This run uses the ASAP7 PDK with modified .lib files. The gates' delay, capacitance and power values were changed, so the results differ from those of the original ASAP7. The other PDK files (.lef, .gds, wire RC) are unchanged.

--- src/rtl/trade_report_packetizer.sv ---
// Buffers 32-bit trade/dump words and frames them into byte packets: seq hi, seq lo, N, then N words MSB first.
// Latency: the first header byte is valid one cycle after a start condition (MAX_WORDS buffered, or idle flush timeout).
// Backpressure: tx_ready stalls the byte stream with data held stable; input has none, so words hitting a full FIFO are dropped and counted.
// Optional build macro TRADE_PKT_CHECKSUM_EN appends an XOR-of-all-bytes checksum byte that then carries tx_last.
module trade_report_packetizer #(
  parameter int FIFO_DEPTH    = 64,
  parameter int MAX_WORDS     = 16,
  parameter int FLUSH_TIMEOUT = 1024
) (
  input  logic                          clk,
  input  logic                          rst,
  input  logic                          trade_valid,
  input  logic [31:0]                   trade_info,
  input  logic                          tx_ready,
  output logic                          tx_valid,
  output logic [7:0]                    tx_data,
  output logic                          tx_last,
  output logic [$clog2(FIFO_DEPTH):0]   fifo_level,
  output logic [15:0]                   drop_count,
  output logic                          overflow
);

  localparam int AW = $clog2(FIFO_DEPTH);
  localparam int LW = AW + 1;
  localparam int TW = $clog2(FLUSH_TIMEOUT + 1);
  localparam logic [LW-1:0] DEPTH_L = LW'(FIFO_DEPTH);
  localparam logic [LW-1:0] MAXW_L  = LW'(MAX_WORDS);
  localparam logic [TW-1:0] TMO_L   = TW'(FLUSH_TIMEOUT);

  typedef enum logic [2:0] {
    S_IDLE, S_HDR0, S_HDR1, S_HDR2, S_PAYLOAD, S_CSUM
  } state_t;

  state_t          state_q, state_d;
  logic [31:0]     mem [FIFO_DEPTH];
  logic [AW-1:0]   wr_ptr, rd_ptr;
  logic [LW-1:0]   level_q;
  logic [TW-1:0]   timer_q;
  logic [15:0]     seq_q;
  logic [7:0]      n_q;
  logic [7:0]      word_cnt_q;
  logic [1:0]      byte_idx_q;
  logic            full, wr_en, accept, pop, start, last_word;
  logic [7:0]      n_start;
  logic [31:0]     rd_word;
`ifdef TRADE_PKT_CHECKSUM_EN
  logic [7:0]      csum_q;
`endif

  // full is judged on the pre-read level, so a write while full drops even if a pop happens
  assign full      = (level_q == DEPTH_L);
  assign wr_en     = trade_valid && !full;
  assign accept    = tx_valid && tx_ready;
  assign pop       = accept && (state_q == S_PAYLOAD) && (byte_idx_q == 2'd3);
  assign last_word = (word_cnt_q == n_q - 8'd1);
  assign start     = (state_q == S_IDLE) &&
                     ((level_q >= MAXW_L) || ((level_q != '0) && (timer_q == TMO_L)));
  assign n_start   = (level_q >= MAXW_L) ? 8'(MAX_WORDS) : 8'(level_q);
  assign rd_word   = mem[rd_ptr];
  assign fifo_level = level_q;

  // word storage; contents need no reset since level gates every read
  always_ff @(posedge clk) begin
    if (wr_en) mem[wr_ptr] <= trade_info;
  end

  // FIFO pointers, occupancy and drop accounting
  always_ff @(posedge clk or posedge rst) begin
    if (rst) begin
      wr_ptr     <= '0;
      rd_ptr     <= '0;
      level_q    <= '0;
      drop_count <= '0;
      overflow   <= 1'b0;
    end else begin
      if (wr_en) wr_ptr <= wr_ptr + AW'(1);
      if (pop)   rd_ptr <= rd_ptr + AW'(1);
      case ({wr_en, pop})
        2'b10:   level_q <= level_q + LW'(1);
        2'b01:   level_q <= level_q - LW'(1);
        default: level_q <= level_q;
      endcase
      if (trade_valid && full) begin
        overflow <= 1'b1;
        if (drop_count != 16'hFFFF) drop_count <= drop_count + 16'd1;
      end
    end
  end

  // idle flush timer: runs only while idle with data waiting, saturates at the timeout
  always_ff @(posedge clk or posedge rst) begin
    if (rst) begin
      timer_q <= '0;
    end else if ((level_q == '0) || start) begin
      timer_q <= '0;
    end else if ((state_q == S_IDLE) && (timer_q != TMO_L)) begin
      timer_q <= timer_q + TW'(1);
    end
  end

  // packet bookkeeping: latched length, byte/word position, sequence number
  always_ff @(posedge clk or posedge rst) begin
    if (rst) begin
      state_q    <= S_IDLE;
      seq_q      <= '0;
      n_q        <= '0;
      word_cnt_q <= '0;
      byte_idx_q <= '0;
    end else begin
      state_q <= state_d;
      if (start) begin
        n_q        <= n_start;
        word_cnt_q <= '0;
        byte_idx_q <= '0;
      end else if (accept && (state_q == S_PAYLOAD)) begin
        byte_idx_q <= byte_idx_q + 2'd1;
        if (byte_idx_q == 2'd3) word_cnt_q <= word_cnt_q + 8'd1;
      end
      if (accept && tx_last) seq_q <= seq_q + 16'd1;
    end
  end

`ifdef TRADE_PKT_CHECKSUM_EN
  // running XOR over every accepted byte of the current packet
  always_ff @(posedge clk or posedge rst) begin
    if (rst) begin
      csum_q <= '0;
    end else if (start) begin
      csum_q <= '0;
    end else if (accept) begin
      csum_q <= csum_q ^ tx_data;
    end
  end
`endif

  // next-state and byte output; outputs derive from state so reset drops tx_valid at once
  always_comb begin
    state_d  = state_q;
    tx_valid = 1'b0;
    tx_data  = 8'h00;
    tx_last  = 1'b0;
    case (state_q)
      S_IDLE: begin
        if (start) state_d = S_HDR0;
      end
      S_HDR0: begin
        tx_valid = 1'b1;
        tx_data  = seq_q[15:8];
        if (tx_ready) state_d = S_HDR1;
      end
      S_HDR1: begin
        tx_valid = 1'b1;
        tx_data  = seq_q[7:0];
        if (tx_ready) state_d = S_HDR2;
      end
      S_HDR2: begin
        tx_valid = 1'b1;
        tx_data  = n_q;
        if (tx_ready) state_d = S_PAYLOAD;
      end
      S_PAYLOAD: begin
        tx_valid = 1'b1;
        case (byte_idx_q)
          2'd0:    tx_data = rd_word[31:24];
          2'd1:    tx_data = rd_word[23:16];
          2'd2:    tx_data = rd_word[15:8];
          default: tx_data = rd_word[7:0];
        endcase
`ifdef TRADE_PKT_CHECKSUM_EN
        if (tx_ready && (byte_idx_q == 2'd3) && last_word) state_d = S_CSUM;
`else
        tx_last = (byte_idx_q == 2'd3) && last_word;
        if (tx_ready && tx_last) state_d = S_IDLE;
`endif
      end
`ifdef TRADE_PKT_CHECKSUM_EN
      S_CSUM: begin
        tx_valid = 1'b1;
        tx_data  = csum_q;
        tx_last  = 1'b1;
        if (tx_ready) state_d = S_IDLE;
      end
`endif
      default: state_d = S_IDLE;
    endcase
  end

endmodule

--- config.mk ---
export PLATFORM = asap7
export DESIGN_NAME = trade_report_packetizer
export DESIGN_NICKNAME = d
export VERILOG_FILES = /design/src/rtl/trade_report_packetizer.sv
export SDC_FILE = /design/constraint.sdc
export NUM_CORES = 2
export LEC_CHECK = 0
export ABC_AREA = 1
export BC_NLDM_LIB_FILES = /design/modified/asap7sc7p5t_AO_RVT_FF_nldm_211120.lib /design/modified/asap7sc7p5t_INVBUF_RVT_FF_nldm_220122.lib /design/modified/asap7sc7p5t_OA_RVT_FF_nldm_211120.lib /design/modified/asap7sc7p5t_SIMPLE_RVT_FF_nldm_211120.lib /design/modified/asap7sc7p5t_SEQ_RVT_FF_nldm_220123.lib
export BUFFER_PORTS_ARGS = -buffer_cell BUFx4_ASAP7_75t_R
export CAP_MARGIN = 15
export CORE_MARGIN = 0.75
export CORE_UTILIZATION = 65
export CORNER = BC
export DETAILED_ROUTE_END_ITERATION = 8
export PLACE_DENSITY = 0.84
export SYNTH_ARGS = -nofsm -noshare
export SYNTH_HDL_FRONTEND = slang
export SYNTH_SLANG_ARGS = --single-unit
--- constraint.sdc ---
# times in ps, capacitances in fF
create_clock -name clk -period 457 [get_ports clk]
set_input_delay 22.85 -clock clk [delete_from_list [all_inputs] [get_ports clk]]
set_output_delay 22.85 -clock clk [all_outputs]
set_load 1 [all_outputs]
--- asap7_excerpts/config.mk ---
# Excerpt of asap7/config.mk
# A value set with ?= is a default, which the design's own settings replace.
export DONT_USE_CELLS          = *x1p*_ASAP7* *xp*_ASAP7*
export DONT_USE_CELLS          += SDF* ICG*
export IO_PLACER_H             ?= M4
export IO_PLACER_V             ?= M5
export PLACE_DENSITY ?= 0.60
export MIN_ROUTING_LAYER       ?= M2
export MIN_CLK_ROUTING_LAYER   ?= M4
export MAX_ROUTING_LAYER       ?= M7
--- asap7_excerpts/tech.lef ---
# Excerpt of asap7/lef/asap7_tech_1x_201209.lef
LAYER M1
  TYPE ROUTING ;
  DIRECTION VERTICAL ;
  PITCH 0.036 ;
  WIDTH 0.018 ;
END M1
LAYER M2
  TYPE ROUTING ;
  DIRECTION HORIZONTAL ;
  WIDTH 0.018 ;
  PITCH 0.045 0.036 ;
END M2
LAYER M3
  TYPE ROUTING ;
  DIRECTION VERTICAL ;
  PITCH 0.036 ;
  WIDTH 0.018 ;
END M3
LAYER M4
  TYPE ROUTING ;
  DIRECTION HORIZONTAL ;
  PITCH 0.048 ;
  WIDTH 0.024 ;
END M4
LAYER M5
  TYPE ROUTING ;
  DIRECTION VERTICAL ;
  PITCH 0.048 ;
  WIDTH 0.024 ;
END M5
LAYER M6
  TYPE ROUTING ;
  DIRECTION HORIZONTAL ;
  PITCH 0.064 ;
  WIDTH 0.032 ;
END M6
LAYER M7
  TYPE ROUTING ;
  DIRECTION VERTICAL ;
  PITCH 0.064 ;
  WIDTH 0.032 ;
  TYPE ROUTING ;
  DIRECTION VERTICAL ;
END M7
# Excerpt of asap7/lef/asap7sc7p5t_28_R_1x_220121a.lef
SITE asap7sc7p5t
  CLASS CORE ;
  SIZE 0.054 BY 0.270 ;
END asap7sc7p5t
--- asap7_excerpts/setRC.tcl ---
# Excerpt of asap7/setRC.tcl
# kohm/um and fF/um, for estimates until the routed wires are extracted.
set_layer_rc -layer M2 -resistance 4.62311E-02 -capacitance 1.84542E-01
set_layer_rc -layer M3 -resistance 3.63251E-02 -capacitance 1.53955E-01
set_layer_rc -layer M4 -resistance 2.03083E-02 -capacitance 1.89434E-01
set_layer_rc -layer M5 -resistance 1.93005E-02 -capacitance 1.71593E-01
set_layer_rc -layer M6 -resistance 1.18619E-02 -capacitance 1.76146E-01
set_layer_rc -layer M7 -resistance 1.25311E-02 -capacitance 1.47030E-01
set_wire_rc -signal -resistance 3.23151E-02 -capacitance 1.73323E-01
set_wire_rc -clock -resistance 5.13971E-02 -capacitance 1.44549E-01
--- asap7_excerpts/modified/cells.lib ---
/* modified .lib: these are not the original PDK's values */
/* Excerpt of the modified library that the flow read. Cells: for some kinds of gate, the type with
   the most instances after synthesis. Some cells of the worst setup path after layout are included.
   Some of that path's arcs have their delay table, with only the index points near the path's slews
   and loads. Further tables are examples, with their first few index points only. All files have
   the units and conditions of the first. Other cells, attributes and tables are omitted. */
/* /design/modified/asap7sc7p5t_AO_RVT_FF_nldm_211120.lib (modified) */
library (asap7sc7p5t_AO_RVT_FF_nldm_211120) {
  delay_model : table_lookup;
  capacitive_load_unit (1,ff);
  leakage_power_unit : "1pW";
  time_unit : "1ps";
  voltage_unit : "1V";
  input_threshold_pct_fall : 50;
  input_threshold_pct_rise : 50;
  nom_voltage : 0.77;
  output_threshold_pct_fall : 50;
  output_threshold_pct_rise : 50;
  slew_lower_threshold_pct_fall : 10;
  slew_lower_threshold_pct_rise : 10;
  slew_upper_threshold_pct_fall : 90;
  slew_upper_threshold_pct_rise : 90;
  lu_table_template (delay_template_7x7_x1) {
    variable_1 : input_net_transition;
    variable_2 : total_output_net_capacitance;
  }
  power_lut_template (power_template_7x7_x1) {
    variable_1 : input_transition_time;
    variable_2 : total_output_net_capacitance;
  }
  cell (AO21x1_ASAP7_75t_R) {
    area : 0.08748;
    leakage_power () {
      value : 31.1657;
    }
    pin (Y) {
      direction : output;
      function : "(A1 * A2) + (B)";
      internal_power () {
        related_pin : "B";
        when : "(!A1 * !A2)";
        rise_power (power_template_7x7_x1) {
          index_1 ("5, 10");
          index_2 ("0.72, 1.44");
          values ( \
            "0.139511, 0.146074", \
            "0.132812, 0.138212" \
          );
        }
      }
    }
    pin (A1) {
      direction : input;
      capacitance : 0.76261;
      rise_capacitance : 0.76261;
      fall_capacitance : 0.752264;
    }
    pin (A2) {
      direction : input;
      capacitance : 0.780033;
      rise_capacitance : 0.780033;
      fall_capacitance : 0.779821;
    }
    pin (B) {
      direction : input;
      capacitance : 0.780389;
      rise_capacitance : 0.770986;
      fall_capacitance : 0.780389;
    }
  }
  cell (AOI21x1_ASAP7_75t_R) {
    area : 0.11664;
    pin (Y) {
      direction : output;
      function : "(!A1 * !B) + (!A2 * !B)";
      timing () {
        related_pin : "A2";
        timing_sense : negative_unate;
        timing_type : combinational;
        cell_fall (delay_template_7x7_x1) {
          index_1 ("20, 40, 80");
          index_2 ("2.88, 5.76");
          values ( \
            "11.844, 17.1478", \
            "14.3048, 20.3118", \
            "17.7503, 24.9277" \
          );
        }
      }
    }
    pin (A1) {
      direction : input;
      capacitance : 1.52494;
      rise_capacitance : 1.50463;
      fall_capacitance : 1.52494;
    }
    pin (A2) {
      direction : input;
      capacitance : 1.34042;
      rise_capacitance : 1.33927;
      fall_capacitance : 1.34042;
    }
    pin (B) {
      direction : input;
      capacitance : 1.52719;
      rise_capacitance : 1.52719;
      fall_capacitance : 1.52413;
    }
  }
}
/* /design/modified/asap7sc7p5t_INVBUF_RVT_FF_nldm_220122.lib (modified) */
library (asap7sc7p5t_INVBUF_RVT_FF_nldm_211120) {
  lu_table_template (delay_template_7x7_x1) {
    variable_1 : input_net_transition;
    variable_2 : total_output_net_capacitance;
  }
  cell (BUFx12f_ASAP7_75t_R) {
    area : 0.26244;
    pin (Y) {
      direction : output;
      function : "A";
      timing () {
        related_pin : "A";
        timing_sense : positive_unate;
        timing_type : combinational;
        cell_fall (delay_template_7x7_x1) {
          index_1 ("5, 10, 20");
          index_2 ("11.52, 23.04, 46.08, 92.16");
          values ( \
            "11.7591, 14.2073, 18.5874, 26.8023", \
            "13.1065, 15.5733, 19.9247, 28.1739", \
            "15.6462, 18.1276, 22.4908, 30.7351" \
          );
        }
      }
    }
    pin (A) {
      direction : input;
      capacitance : 3.51236;
      rise_capacitance : 3.51236;
      fall_capacitance : 3.50583;
    }
  }
  cell (BUFx2_ASAP7_75t_R) {
    area : 0.0729;
    leakage_power () {
      value : 67.8433;
    }
    pin (Y) {
      direction : output;
      function : "A";
    }
    pin (A) {
      direction : input;
      capacitance : 0.779007;
      rise_capacitance : 0.779007;
      fall_capacitance : 0.778553;
    }
  }
  cell (BUFx3_ASAP7_75t_R) {
    area : 0.08748;
    pin (Y) {
      direction : output;
      function : "A";
      timing () {
        related_pin : "A";
        timing_sense : positive_unate;
        timing_type : combinational;
        cell_fall (delay_template_7x7_x1) {
          index_1 ("10, 20, 40, 80");
          index_2 ("1.44, 2.88, 5.76, 11.52");
          values ( \
            "11.5829, 12.9367, 15.2127, 19.2444", \
            "14.1737, 15.5243, 17.8046, 21.8471", \
            "18.0238, 19.4825, 21.864, 25.986", \
            "23.451, 25.0307, 27.5478, 31.7664" \
          );
        }
      }
    }
    pin (A) {
      direction : input;
      capacitance : 0.936243;
      rise_capacitance : 0.936044;
      fall_capacitance : 0.936243;
    }
  }
  cell (INVx1_ASAP7_75t_R) {
    area : 0.04374;
    leakage_power () {
      value : 15.9819;
    }
    pin (Y) {
      direction : output;
      function : "!A";
      timing () {
        related_pin : "A";
        timing_sense : negative_unate;
        timing_type : combinational;
        cell_rise (delay_template_7x7_x1) {
          index_1 ("5, 10, 20");
          index_2 ("0.72, 1.44, 2.88");
          values ( \
            "6.12619, 8.45559, 13.0169", \
            "7.86955, 10.4392, 14.98", \
            "10.3367, 13.75, 19.1284" \
          );
        }
      }
    }
    pin (A) {
      direction : input;
      capacitance : 0.793111;
      rise_capacitance : 0.793066;
      fall_capacitance : 0.793111;
    }
  }
}
/* /design/modified/asap7sc7p5t_OA_RVT_FF_nldm_211120.lib (modified) */
library (asap7sc7p5t_OA_RVT_FF_nldm_211120) {
  lu_table_template (delay_template_7x7_x1) {
    variable_1 : input_net_transition;
    variable_2 : total_output_net_capacitance;
  }
  cell (OAI21x1_ASAP7_75t_R) {
    area : 0.11664;
    leakage_power () {
      value : 34.7983;
    }
    pin (Y) {
      direction : output;
      function : "(!A1 * !A2) + (!B)";
      timing () {
        related_pin : "A1";
        timing_sense : negative_unate;
        timing_type : combinational;
        cell_rise (delay_template_7x7_x1) {
          index_1 ("5, 10, 20");
          index_2 ("0.72, 1.44");
          values ( \
            "9.22516, 11.5434", \
            "11.0467, 13.3286", \
            "14.0867, 16.9091" \
          );
        }
      }
    }
    pin (A1) {
      direction : input;
      capacitance : 1.58619;
      rise_capacitance : 1.58619;
      fall_capacitance : 1.5679;
    }
    pin (A2) {
      direction : input;
      capacitance : 1.38102;
      rise_capacitance : 1.37934;
      fall_capacitance : 1.38102;
    }
    pin (B) {
      direction : input;
      capacitance : 1.76498;
      rise_capacitance : 1.76419;
      fall_capacitance : 1.76498;
    }
  }
}
/* /design/modified/asap7sc7p5t_SIMPLE_RVT_FF_nldm_211120.lib (modified) */
library (asap7sc7p5t_SIMPLE_RVT_FF_nldm_250407) {
  lu_table_template (delay_template_7x7) {
    variable_1 : input_net_transition;
    variable_2 : total_output_net_capacitance;
  }
  power_lut_template (power_template_7x7) {
    variable_1 : input_transition_time;
    variable_2 : total_output_net_capacitance;
  }
  cell (AND2x2_ASAP7_75t_R) {
    area : 0.08748;
    cell_leakage_power : 37.4697;
    leakage_power () {
      value : 37.4697;
    }
    pin (Y) {
      direction : output;
      function : "(A * B)";
      timing () {
        related_pin : "A";
        timing_sense : positive_unate;
        timing_type : combinational;
        cell_rise (delay_template_7x7) {
          index_1 ("5, 10, 20");
          index_2 ("1.44, 2.88, 5.76");
          values ( \
            "21.8431, 25.5833, 32.0351", \
            "23.3011, 27.0377, 33.481", \
            "25.9031, 29.6595, 36.1219" \
          );
        }
      }
    }
    pin (A) {
      direction : input;
      capacitance : 0.582493;
      rise_capacitance : 0.582493;
      fall_capacitance : 0.570863;
    }
    pin (B) {
      direction : input;
      capacitance : 0.594321;
      rise_capacitance : 0.593423;
      fall_capacitance : 0.594321;
    }
  }
  cell (FAx1_ASAP7_75t_R) {
    area : 0.20412;
    cell_leakage_power : 78.5322;
    leakage_power () {
      value : 78.5322;
    }
    pin (CON) {
      direction : output;
      function : "(!A * !B) + (!A * !CI) + (!B * !CI)";
      timing () {
        related_pin : "A";
        timing_sense : negative_unate;
        timing_type : combinational;
        cell_rise (delay_template_7x7) {
          index_1 ("5, 10, 20");
          index_2 ("0.72, 1.44");
          values ( \
            "13.3438, 16.9347", \
            "14.6304, 18.2334", \
            "16.9839, 20.5867" \
          );
        }
      }
    }
    pin (SN) {
      direction : output;
      function : "(A * B * !CI) + (A * !B * CI) + (!A * B * CI) + (!A * !B * !CI)";
    }
    pin (A) {
      direction : input;
      capacitance : 2.47237;
      rise_capacitance : 2.47237;
      fall_capacitance : 2.47009;
    }
    pin (B) {
      direction : input;
      capacitance : 2.7128;
      rise_capacitance : 2.70884;
      fall_capacitance : 2.7128;
    }
    pin (CI) {
      direction : input;
      capacitance : 1.99806;
      rise_capacitance : 1.99534;
      fall_capacitance : 1.99806;
    }
  }
  cell (NAND2x1_ASAP7_75t_R) {
    area : 0.08748;
    cell_leakage_power : 35.7812;
    leakage_power () {
      value : 35.7812;
    }
    pin (Y) {
      direction : output;
      function : "(!A) + (!B)";
      timing () {
        related_pin : "B";
        timing_sense : negative_unate;
        timing_type : combinational;
        cell_rise (delay_template_7x7) {
          index_1 ("5, 10, 20");
          index_2 ("1.44, 2.88, 5.76");
          values ( \
            "11.5538, 17.0653, 27.748", \
            "13.7838, 19.3074, 30.065", \
            "17.8476, 23.9981, 34.7756" \
          );
        }
      }
    }
    pin (A) {
      direction : input;
      capacitance : 0.992662;
      rise_capacitance : 0.992662;
      fall_capacitance : 0.961685;
    }
    pin (B) {
      direction : input;
      capacitance : 0.994106;
      rise_capacitance : 0.992625;
      fall_capacitance : 0.994106;
    }
  }
  cell (NOR2x1_ASAP7_75t_R) {
    area : 0.08748;
    cell_leakage_power : 25.2301;
    leakage_power () {
      value : 25.2301;
    }
    pin (Y) {
      direction : output;
      function : "(!A * !B)";
      timing () {
        related_pin : "A";
        timing_sense : negative_unate;
        timing_type : combinational;
        cell_fall (delay_template_7x7) {
          index_1 ("20, 40, 80");
          index_2 ("1.44, 2.88");
          values ( \
            "11.7475, 15.1955", \
            "15.1809, 19.6619", \
            "19.7314, 25.6476" \
          );
        }
      }
      internal_power () {
        related_pin : "B";
        rise_power (power_template_7x7) {
          index_1 ("5, 10");
          index_2 ("0.72, 1.44");
          values ( \
            "0.530327, 0.542583", \
            "0.516701, 0.526865" \
          );
        }
      }
    }
    pin (A) {
      direction : input;
      capacitance : 1.06765;
      rise_capacitance : 1.0317;
      fall_capacitance : 1.06765;
    }
    pin (B) {
      direction : input;
      capacitance : 1.08211;
      rise_capacitance : 1.08211;
      fall_capacitance : 1.08019;
    }
  }
  cell (OR2x2_ASAP7_75t_R) {
    area : 0.08748;
    cell_leakage_power : 43.7876;
    leakage_power () {
      value : 43.7876;
    }
    pin (Y) {
      direction : output;
      function : "(A) + (B)";
      timing () {
        related_pin : "B";
        timing_sense : positive_unate;
        timing_type : combinational;
        cell_rise (delay_template_7x7) {
          index_1 ("40, 80");
          index_2 ("1.44, 2.88");
          values ( \
            "16.6961, 18.5488", \
            "20.6131, 22.5535" \
          );
        }
      }
    }
    pin (A) {
      direction : input;
      capacitance : 0.734872;
      rise_capacitance : 0.718734;
      fall_capacitance : 0.734872;
    }
    pin (B) {
      direction : input;
      capacitance : 0.732214;
      rise_capacitance : 0.732214;
      fall_capacitance : 0.731483;
    }
  }
  cell (TIEHIx1_ASAP7_75t_R) {
    area : 0.04374;
    cell_leakage_power : 0.492962;
    leakage_power () {
      value : 0.492962;
    }
    pin (H) {
      direction : output;
      function : "1";
    }
  }
  cell (XOR2x2_ASAP7_75t_R) {
    area : 0.16038;
    cell_leakage_power : 64.6652;
    leakage_power () {
      value : 64.6652;
    }
    pin (Y) {
      direction : output;
      function : "(A * !B) + (!A * B)";
      timing () {
        related_pin : "A";
        timing_sense : non_unate;
        timing_type : combinational;
        cell_rise (delay_template_7x7) {
          index_1 ("5, 10");
          index_2 ("1.44, 2.88");
          values ( \
            "21.3585, 23.7489", \
            "22.7152, 25.1094" \
          );
        }
      }
    }
    pin (A) {
      direction : input;
      capacitance : 1.12528;
      rise_capacitance : 1.03815;
      fall_capacitance : 1.12528;
    }
    pin (B) {
      direction : input;
      capacitance : 1.22237;
      rise_capacitance : 1.22237;
      fall_capacitance : 1.21498;
    }
  }
}
/* /design/modified/asap7sc7p5t_SEQ_RVT_FF_nldm_220123.lib (modified) */
library (asap7sc7p5t_SEQ_RVT_FF_nldm_220123) {
  lu_table_template (delay_template_7x7) {
    variable_1 : input_net_transition;
    variable_2 : total_output_net_capacitance;
  }
  power_lut_template (passive_power_template_7x1) {
    variable_1 : input_transition_time;
  }
  cell (DFFASRHQNx1_ASAP7_75t_R) {
    area : 0.37908;
    pin (QN) {
      direction : output;
      function : "IQN";
      timing () {
        related_pin : "CLK";
        timing_sense : non_unate;
        timing_type : rising_edge;
        cell_fall (delay_template_7x7) {
          index_1 ("10, 20");
          index_2 ("1.44, 2.88, 5.76");
          values ( \
            "62.5471, 71.9588, 86.3081", \
            "66.7131, 76.1377, 90.4877" \
          );
        }
      }
    }
    pin (CLK) {
      direction : input;
      capacitance : 0.548436;
      rise_capacitance : 0.548436;
      fall_capacitance : 0.548224;
    }
    pin (D) {
      direction : input;
      capacitance : 0.679538;
      rise_capacitance : 0.679538;
      fall_capacitance : 0.676357;
    }
    pin (RESETN) {
      direction : input;
      capacitance : 0.875171;
      rise_capacitance : 0.875171;
      fall_capacitance : 0.87233;
    }
    pin (SETN) {
      direction : input;
      capacitance : 1.26926;
      rise_capacitance : 1.2667;
      fall_capacitance : 1.26926;
    }
    ff (IQN,IQNN) {
      clear : "!SETN";
      clocked_on : "CLK";
      next_state : "!D";
      preset : "!RESETN";
    }
  }
  cell (DFFHQNx1_ASAP7_75t_R) {
    area : 0.2916;
    leakage_power () {
      value : 120.558;
    }
    pin (QN) {
      direction : output;
      function : "IQN";
    }
    pin (CLK) {
      direction : input;
      capacitance : 0.568991;
      rise_capacitance : 0.564019;
      fall_capacitance : 0.568991;
      internal_power () {
        when : "(!D * !QN)";
        fall_power (passive_power_template_7x1) {
          index_1 ("5, 10");
          values ( \
            "0.934321, 0.926779" \
          );
        }
      }
    }
    pin (D) {
      direction : input;
      capacitance : 0.677272;
      rise_capacitance : 0.677272;
      fall_capacitance : 0.674989;
    }
    ff (IQN,IQNN) {
      clocked_on : "CLK";
      next_state : "!D";
    }
  }
}
Results with the modified .lib:
## Cells and area after synthesis, for the excerpt's cell types

Cells by type:

| library cell | number | total area (µm²) |
|---|---|---|
| NOR2x1 | 2,751 | 240.657 |
| AO21x1 | 2,525 | 220.887 |
| DFFHQNx1 | 2,048 | 597.197 |
| AOI21x1 | 1,036 | 120.839 |
| BUFx2 | 719 | 52.415 |
| INVx1 | 614 | 26.856 |
| OR2x2 | 393 | 34.380 |
| NAND2x1 | 243 | 21.258 |
| OAI21x1 | 222 | 25.894 |
| BUFx3 | 122 | 10.673 |
| DFFASRHQNx1 | 81 | 30.705 |
| XOR2x2 | 54 | 8.661 |
| AND2x2 | 20 | 1.750 |
| FAx1 | 1 | 0.204 |
| TIEHIx1 | 1 | 0.044 |
| other types (28) | 1,155 | 136.600 |
| total | 11,985 | 1,529.019 |

## Slew, load and delay along the final worst setup path

With extracted wires. A load is pins plus wire; the timer also models wire resistance, so a delay can differ from the table's value at that load.

| launch | value |
|---|---|
| path kind | register to output |
| clock arrival at the launching flip-flop | 75.9 ps |

Arc by arc:

| library cell | pins | transitions | wire delay to the input (ps) | slew at the input (ps) | fanout | output load (fF) | arc delay (ps) |
|---|---|---|---|---|---|---|---|
| DFFASRHQNx1 | CLK -> QN | rise -> fall | 0.0 | 14.8 | 2 | 2.29 | 70.0 |
| BUFx3 | A -> Y | fall -> fall | 0.2 | 36.0 | 1 | 3.66 | 19.2 |
| BUFx12f | A -> Y | fall -> fall | 0.4 | 9.1 | 5 | 20.26 | 13.5 |
| BUFx3 | A -> Y | fall -> fall | 4.0 | 17.5 | 1 | 2.08 | 14.0 |
| BUFx6f | A -> Y | fall -> fall | 0.3 | 6.2 | 5 | 13.99 | 13.4 |
| BUFx12f | A -> Y | fall -> fall | 2.1 | 15.6 | 54 | 68.25 | 14.5 |
| OR2x2 | A -> Y | fall -> fall | 28.6 | 93.7 | 1 | 0.91 | 22.1 |
| AO21x1 | A2 -> Y | fall -> fall | 0.1 | 6.6 | 1 | 0.88 | 12.8 |
| AO21x1 | B -> Y | fall -> fall | 0.1 | 7.6 | 1 | 1.24 | 15.2 |
| NAND2x1 | B -> Y | fall -> rise | 0.1 | 8.7 | 1 | 1.50 | 13.4 |
| AOI21x1 | A2 -> Y | rise -> fall | 0.2 | 22.4 | 1 | 3.10 | 12.2 |
| AO21x1 | A1 -> Y | fall -> fall | 1.1 | 20.1 | 1 | 3.55 | 22.8 |
| NOR2x1 | B -> Y | fall -> rise | 1.4 | 20.8 | 1 | 4.41 | 17.7 |
| NOR2x1 | A -> Y | rise -> fall | 2.2 | 29.7 | 1 | 1.64 | 13.9 |
| AOI21x1 | A1 -> Y | fall -> rise | 0.1 | 15.4 | 1 | 4.65 | 17.1 |
| OR2x2 | B -> Y | rise -> rise | 1.3 | 41.2 | 1 | 1.33 | 16.6 |
| BUFx4 | A -> Y | rise -> rise | 0.2 | 6.6 | 1 | 1.19 | 14.1 |

| end of the path | value |
|---|---|
| arrival time | 440.9 ps |
| required time | 434.1 ps |
| path slack | -6.8 ps |

Results with the modified .lib:
==> flow_metrics.env <==
export IMPL_slew_violations=0
export IMPL_design_core_area_mm2=0.002344
export IMPL_avgSynthCellArea_um2=0.1276
export IMPL_wl_m3_um=18180
export IMPL_routed_top_layer="M6"
export IMPL_fin_crit_sh=1.015
export IMPL_fin_crit_ps=463.8
export IMPL_die_w_um=50
export IMPL_diodes=0
export IMPL_crit_type="flop to output pin"
export IMPL_port_buffers=69
export IMPL_critPathTopFamily="buffers and inverters"
export IMPL_max_stage_delay_ps=70
export IMPL_cts_buffers=87
export IMPL_grt_max_degree=65
export IMPL_dieArea_mm2=0.002500
export IMPL_wl_um=36840
export IMPL_cts_root_buf="BUFx16f"
export IMPL_synth_top_area_frac=0.3906
export IMPL_timing_rr_end="mem[50][16]"
export IMPL_final_setup_skew_ps=12.33
export IMPL_worst_path_buf_inv=6
export IMPL_min_to="mem[47][7]"
export IMPL_hpwlAfterDp_um=21770
export IMPL_drtPass1Iterations=4
export IMPL_io_pins=70
export IMPL_grt_usage=0.1725
export IMPL_placed_cell_area_mm2=0.001499
export IMPL_r2r_worst_path_cells=10
export IMPL_p_leak_nw=628.5
export IMPL_worstPathRequired_ps=434
export IMPL_whs_path_depth=6
export IMPL_post_drt_wl_per_cell_um=2.978
export IMPL_ys_types=43
export IMPL_tightestPinTransition_ps=265.1
export IMPL_path_cells="BUFx3, BUFx12f, BUFx3, BUFx6f, BUFx12f, OR2x2, AO21x1, AO21x1, NAND2x1, AOI21x1, AO21x1, NOR2x1, NOR2x1, AOI21x1, OR2x2, BUFx4"
export IMPL_critPathLaunchType="flop"
export IMPL_cts_tree="done"
export IMPL_synth_main_ff_cell="DFFHQNx1"
export IMPL_postLayoutCellArea_mm2=0.001592
export IMPL_fin_nets=11890
export IMPL_ant_nets=0
export IMPL_synth_top_cell_by_area="DFFHQNx1"
export IMPL_syn_cell_area_mm2=0.001529
export IMPL_cts_htree_levels=3
export IMPL_rows=179
export IMPL_m4WireLength_um=6177
export IMPL_drc=0
export IMPL_p_per_area_mw_per_mm2=25030
export IMPL_slew_headroom=0.1717
export IMPL_timing_fmax_ghz=2.156
export IMPL_ys_seq_area_frac=0.4107
export IMPL_hp_class="primary input to flop"
export IMPL_gr_total_overflow=0
export IMPL_cp_common_cell="AO21x1"
export IMPL_synth_area_leaders="DFFHQNx1, NOR2x1, AO21x1"
export IMPL_rsz0062_at_grt="yes"
export IMPL_synthArstFlopShare=0.03805
export IMPL_drtIter0Drc=2574
export IMPL_routed_via_count=104900
export IMPL_finalSetupViolCount=6
export IMPL_r2r_start="fifo_level[2]"
export IMPL_gp_congestion=0.5934
export IMPL_viasPerCell=8.478
export IMPL_die_h_um=50
export IMPL_worst_slack_ps=-6.779
export IMPL_power_mw=39.84
export IMPL_areaGrowthSynthToFinish_pct=4.088
export IMPL_failed_checks="negative setup slack"
export IMPL_ir_worst_vdd_v=0.01195
export IMPL_post_route_cells_drive_above_1_share=0.1611
export IMPL_grt_pass1_vias=94570
export IMPL_regArea_um2=627.9
export IMPL_wl_m2_um=11810
export IMPL_drv_cap=0
export IMPL_clk_latency_ps=83
export IMPL_ff2ff_setup_slack_ps=67
export IMPL_cts_sinks=2129
export IMPL_start_util=0.6524
export IMPL_status="finished, violations left"
export IMPL_clk_path_buf_depth=3
export IMPL_fill_cells=10940
export IMPL_synthCells=11990
export IMPL_yosysWarnings=1
export IMPL_hold_viol=0
export IMPL_endpoint_kind="output pin"
export IMPL_multiInputGateArea_um2=779.0
export IMPL_crit_slowest_cell="DFFASRHQNx1"
export IMPL_grt_pass1_wl_um=54420
export IMPL_path_max_fanout=54
export IMPL_clkTransAtPathRegs_ps=15
export IMPL_synth_seq_cells=2129
export IMPL_hp_start="trade_info[7]"
export IMPL_cp_data_arrival_time_ps=441
==> state kept, by name (all words and copies together) (netlist names), 3 cells and up <==
register	flops
drop_count	16
word_cnt_q	8
wr_ptr	6
timer_q	11
rd_ptr	6
fifo_level	7
seq_q	16
mem	2048
state_q	3
n_q	5
==> synthesized netlist by cell type (11+ instances only) <==
| master | instances |
|---|---|
| AND3x1 | 12 |
| BUFx3 | 122 |
| AO32x1 | 11 |
| AOI221x1 | 17 |
| OR4x1 | 15 |
| NOR2x1 | 2751 |
| INVx1 | 614 |
| XOR2x2 | 54 |
| OAI21x1 | 222 |
| AO21x1 | 2525 |
| BUFx2 | 719 |
| INVx2 | 11 |
| AND2x2 | 20 |
| AOI211x1 | 45 |
| NOR2x2 | 72 |
| BUFx6f | 174 |
| OR2x2 | 393 |
| AO21x2 | 224 |
| BUFx4f | 52 |
| DFFHQNx1 | 2048 |
| NOR3x1 | 75 |
| NAND2x1 | 243 |
| AOI21x1 | 1036 |
| OA21x2 | 149 |
| OR3x1 | 245 |
| DFFASRHQNx1 | 81 |
==> how the worst max path moves through the flow <==
stage                from             to  slack (ps)  cells after the start
2_1_floorplan  state_q[1]  fifo_level[6]         144                     12
3_3_place_gp    rd_ptr[1]     tx_data[2]          49                     14
3_5_place_dp    rd_ptr[1]     tx_data[2]          46                     14
4_1_cts         rd_ptr[1]     tx_data[4]          -4                     15
5_1_grt         rd_ptr[0]     tx_data[3]         -20                     16
6_report        rd_ptr[0]     tx_data[1]          -7                     16
==> power breakdown <==
| group | internal [mW] | leakage [nW] | total (mW) | switching, mW |
|---|---|---|---|---|
| logic | 7.22 | 345 | 12.8 | 5.58 |
| registers | 17.4 | 248 | 20.3 | 2.99 |
| clock network | 3.89 | 35.8 | 6.70 | 2.81 |
| total | 28.5 | 628 | 39.8 | 11.4 |
==> layout make-up <==
class / instances / share of cell area
repair inverters: 5 / 0.0005405
multi-input cells: 8149 / 0.4895
tie cells: 81 / 0.002226
clock buffers: 120 / 0.02680
inverters: 631 / 0.01802
repair buffers: 770 / 0.05650
flip-flops and latches: 2129 / 0.3945
clock inverters: 39 / 0.003719
well taps: 448 / 0.008208
==> worst min-delay path, stage by stage <==
cell and delay (ps):
BUFx2 9, BUFx2 10, BUFx2 10, BUFx4 18, BUFx2 21, AO21x2 16
==> routing by layer <==
| layer | GRT usage | vias to the layer above |
|---|---|---|
| M1 | - | 38730 |
| M2 | 0.4041 | 57330 |
| M3 | 0.3617 | 8267 |
| M4 | 0.05156 | 550 |
| M5 | 0.02225 | 22 |
| M6 | 0.0002465 | 0 |
| M7 | 0 | - |
==> repair_timing <==
item                                    4_1_cts  5_1_grt
setup buffers                                71        6
hold endpoints to repair                   1712        0
gates resized for setup                     347       10
cloned                                       50        0
hold buffers                                182        0
endpoints found under the setup margin        8        8
pin swaps                                   141       33
==> kinds of logic after synthesis <==
| group | Yosys count | synth area share |
|---|---|---|
| compound gates | 4244 | 0.2751 |
| simple gates | 3845 | 0.2269 |
| flops | 2129 | 0.4107 |
| buf+inv | 1706 | 0.08105 |
| xor+xnor | 59 | 0.006198 |
| fa+ha+maj | 1 | 0.0001335 |
| other cells | 1 | 0.00002861 |
==> cell usage in the layout (no fill, tap or decap), types with 54 or more instances in the layout <==
cell | netlist | final
BUFx3 | 122 | 267
NOR2x2 | 72 | 80
NAND2x1 | 243 | 225
OA21x2 | 149 | 149
AO21x1 | 2525 | 2514
TIEHIx1 | 1 | 81
BUFx24 | 0 | 81
AO21x2 | 224 | 235
XOR2x2 | 54 | 54
OR2x2 | 393 | 393
INVx1 | 614 | 610
NOR2x1 | 2751 | 2743
BUFx6f | 174 | 133
BUFx2 | 719 | 191
NOR3x1 | 75 | 75
AOI21x1 | 1036 | 1036
BUFx4 | 0 | 75
DFFASRHQNx1 | 81 | 81
OAI21x1 | 222 | 222
OR3x1 | 245 | 245
DFFHQNx1 | 2048 | 2048
==> stage by stage <==
stage                     utilization  TNS, ps  hold slack (ps)  worst slack (ps)  instances
after floorplan                     -        0            39.82             144.2      12070
after global placement         0.6398        0            31.02             49.34      11910
after detailed placement       0.6398        0            31.52             46.25      11910
after CTS                      0.6786   -22.04           0.1729            -3.887      12370
after global routing           0.6791   -124.4            9.780            -19.95      12370
final                          0.6791   -27.82            14.35            -6.779      12370
Note: power is estimated with default switching activity, not from simulation.
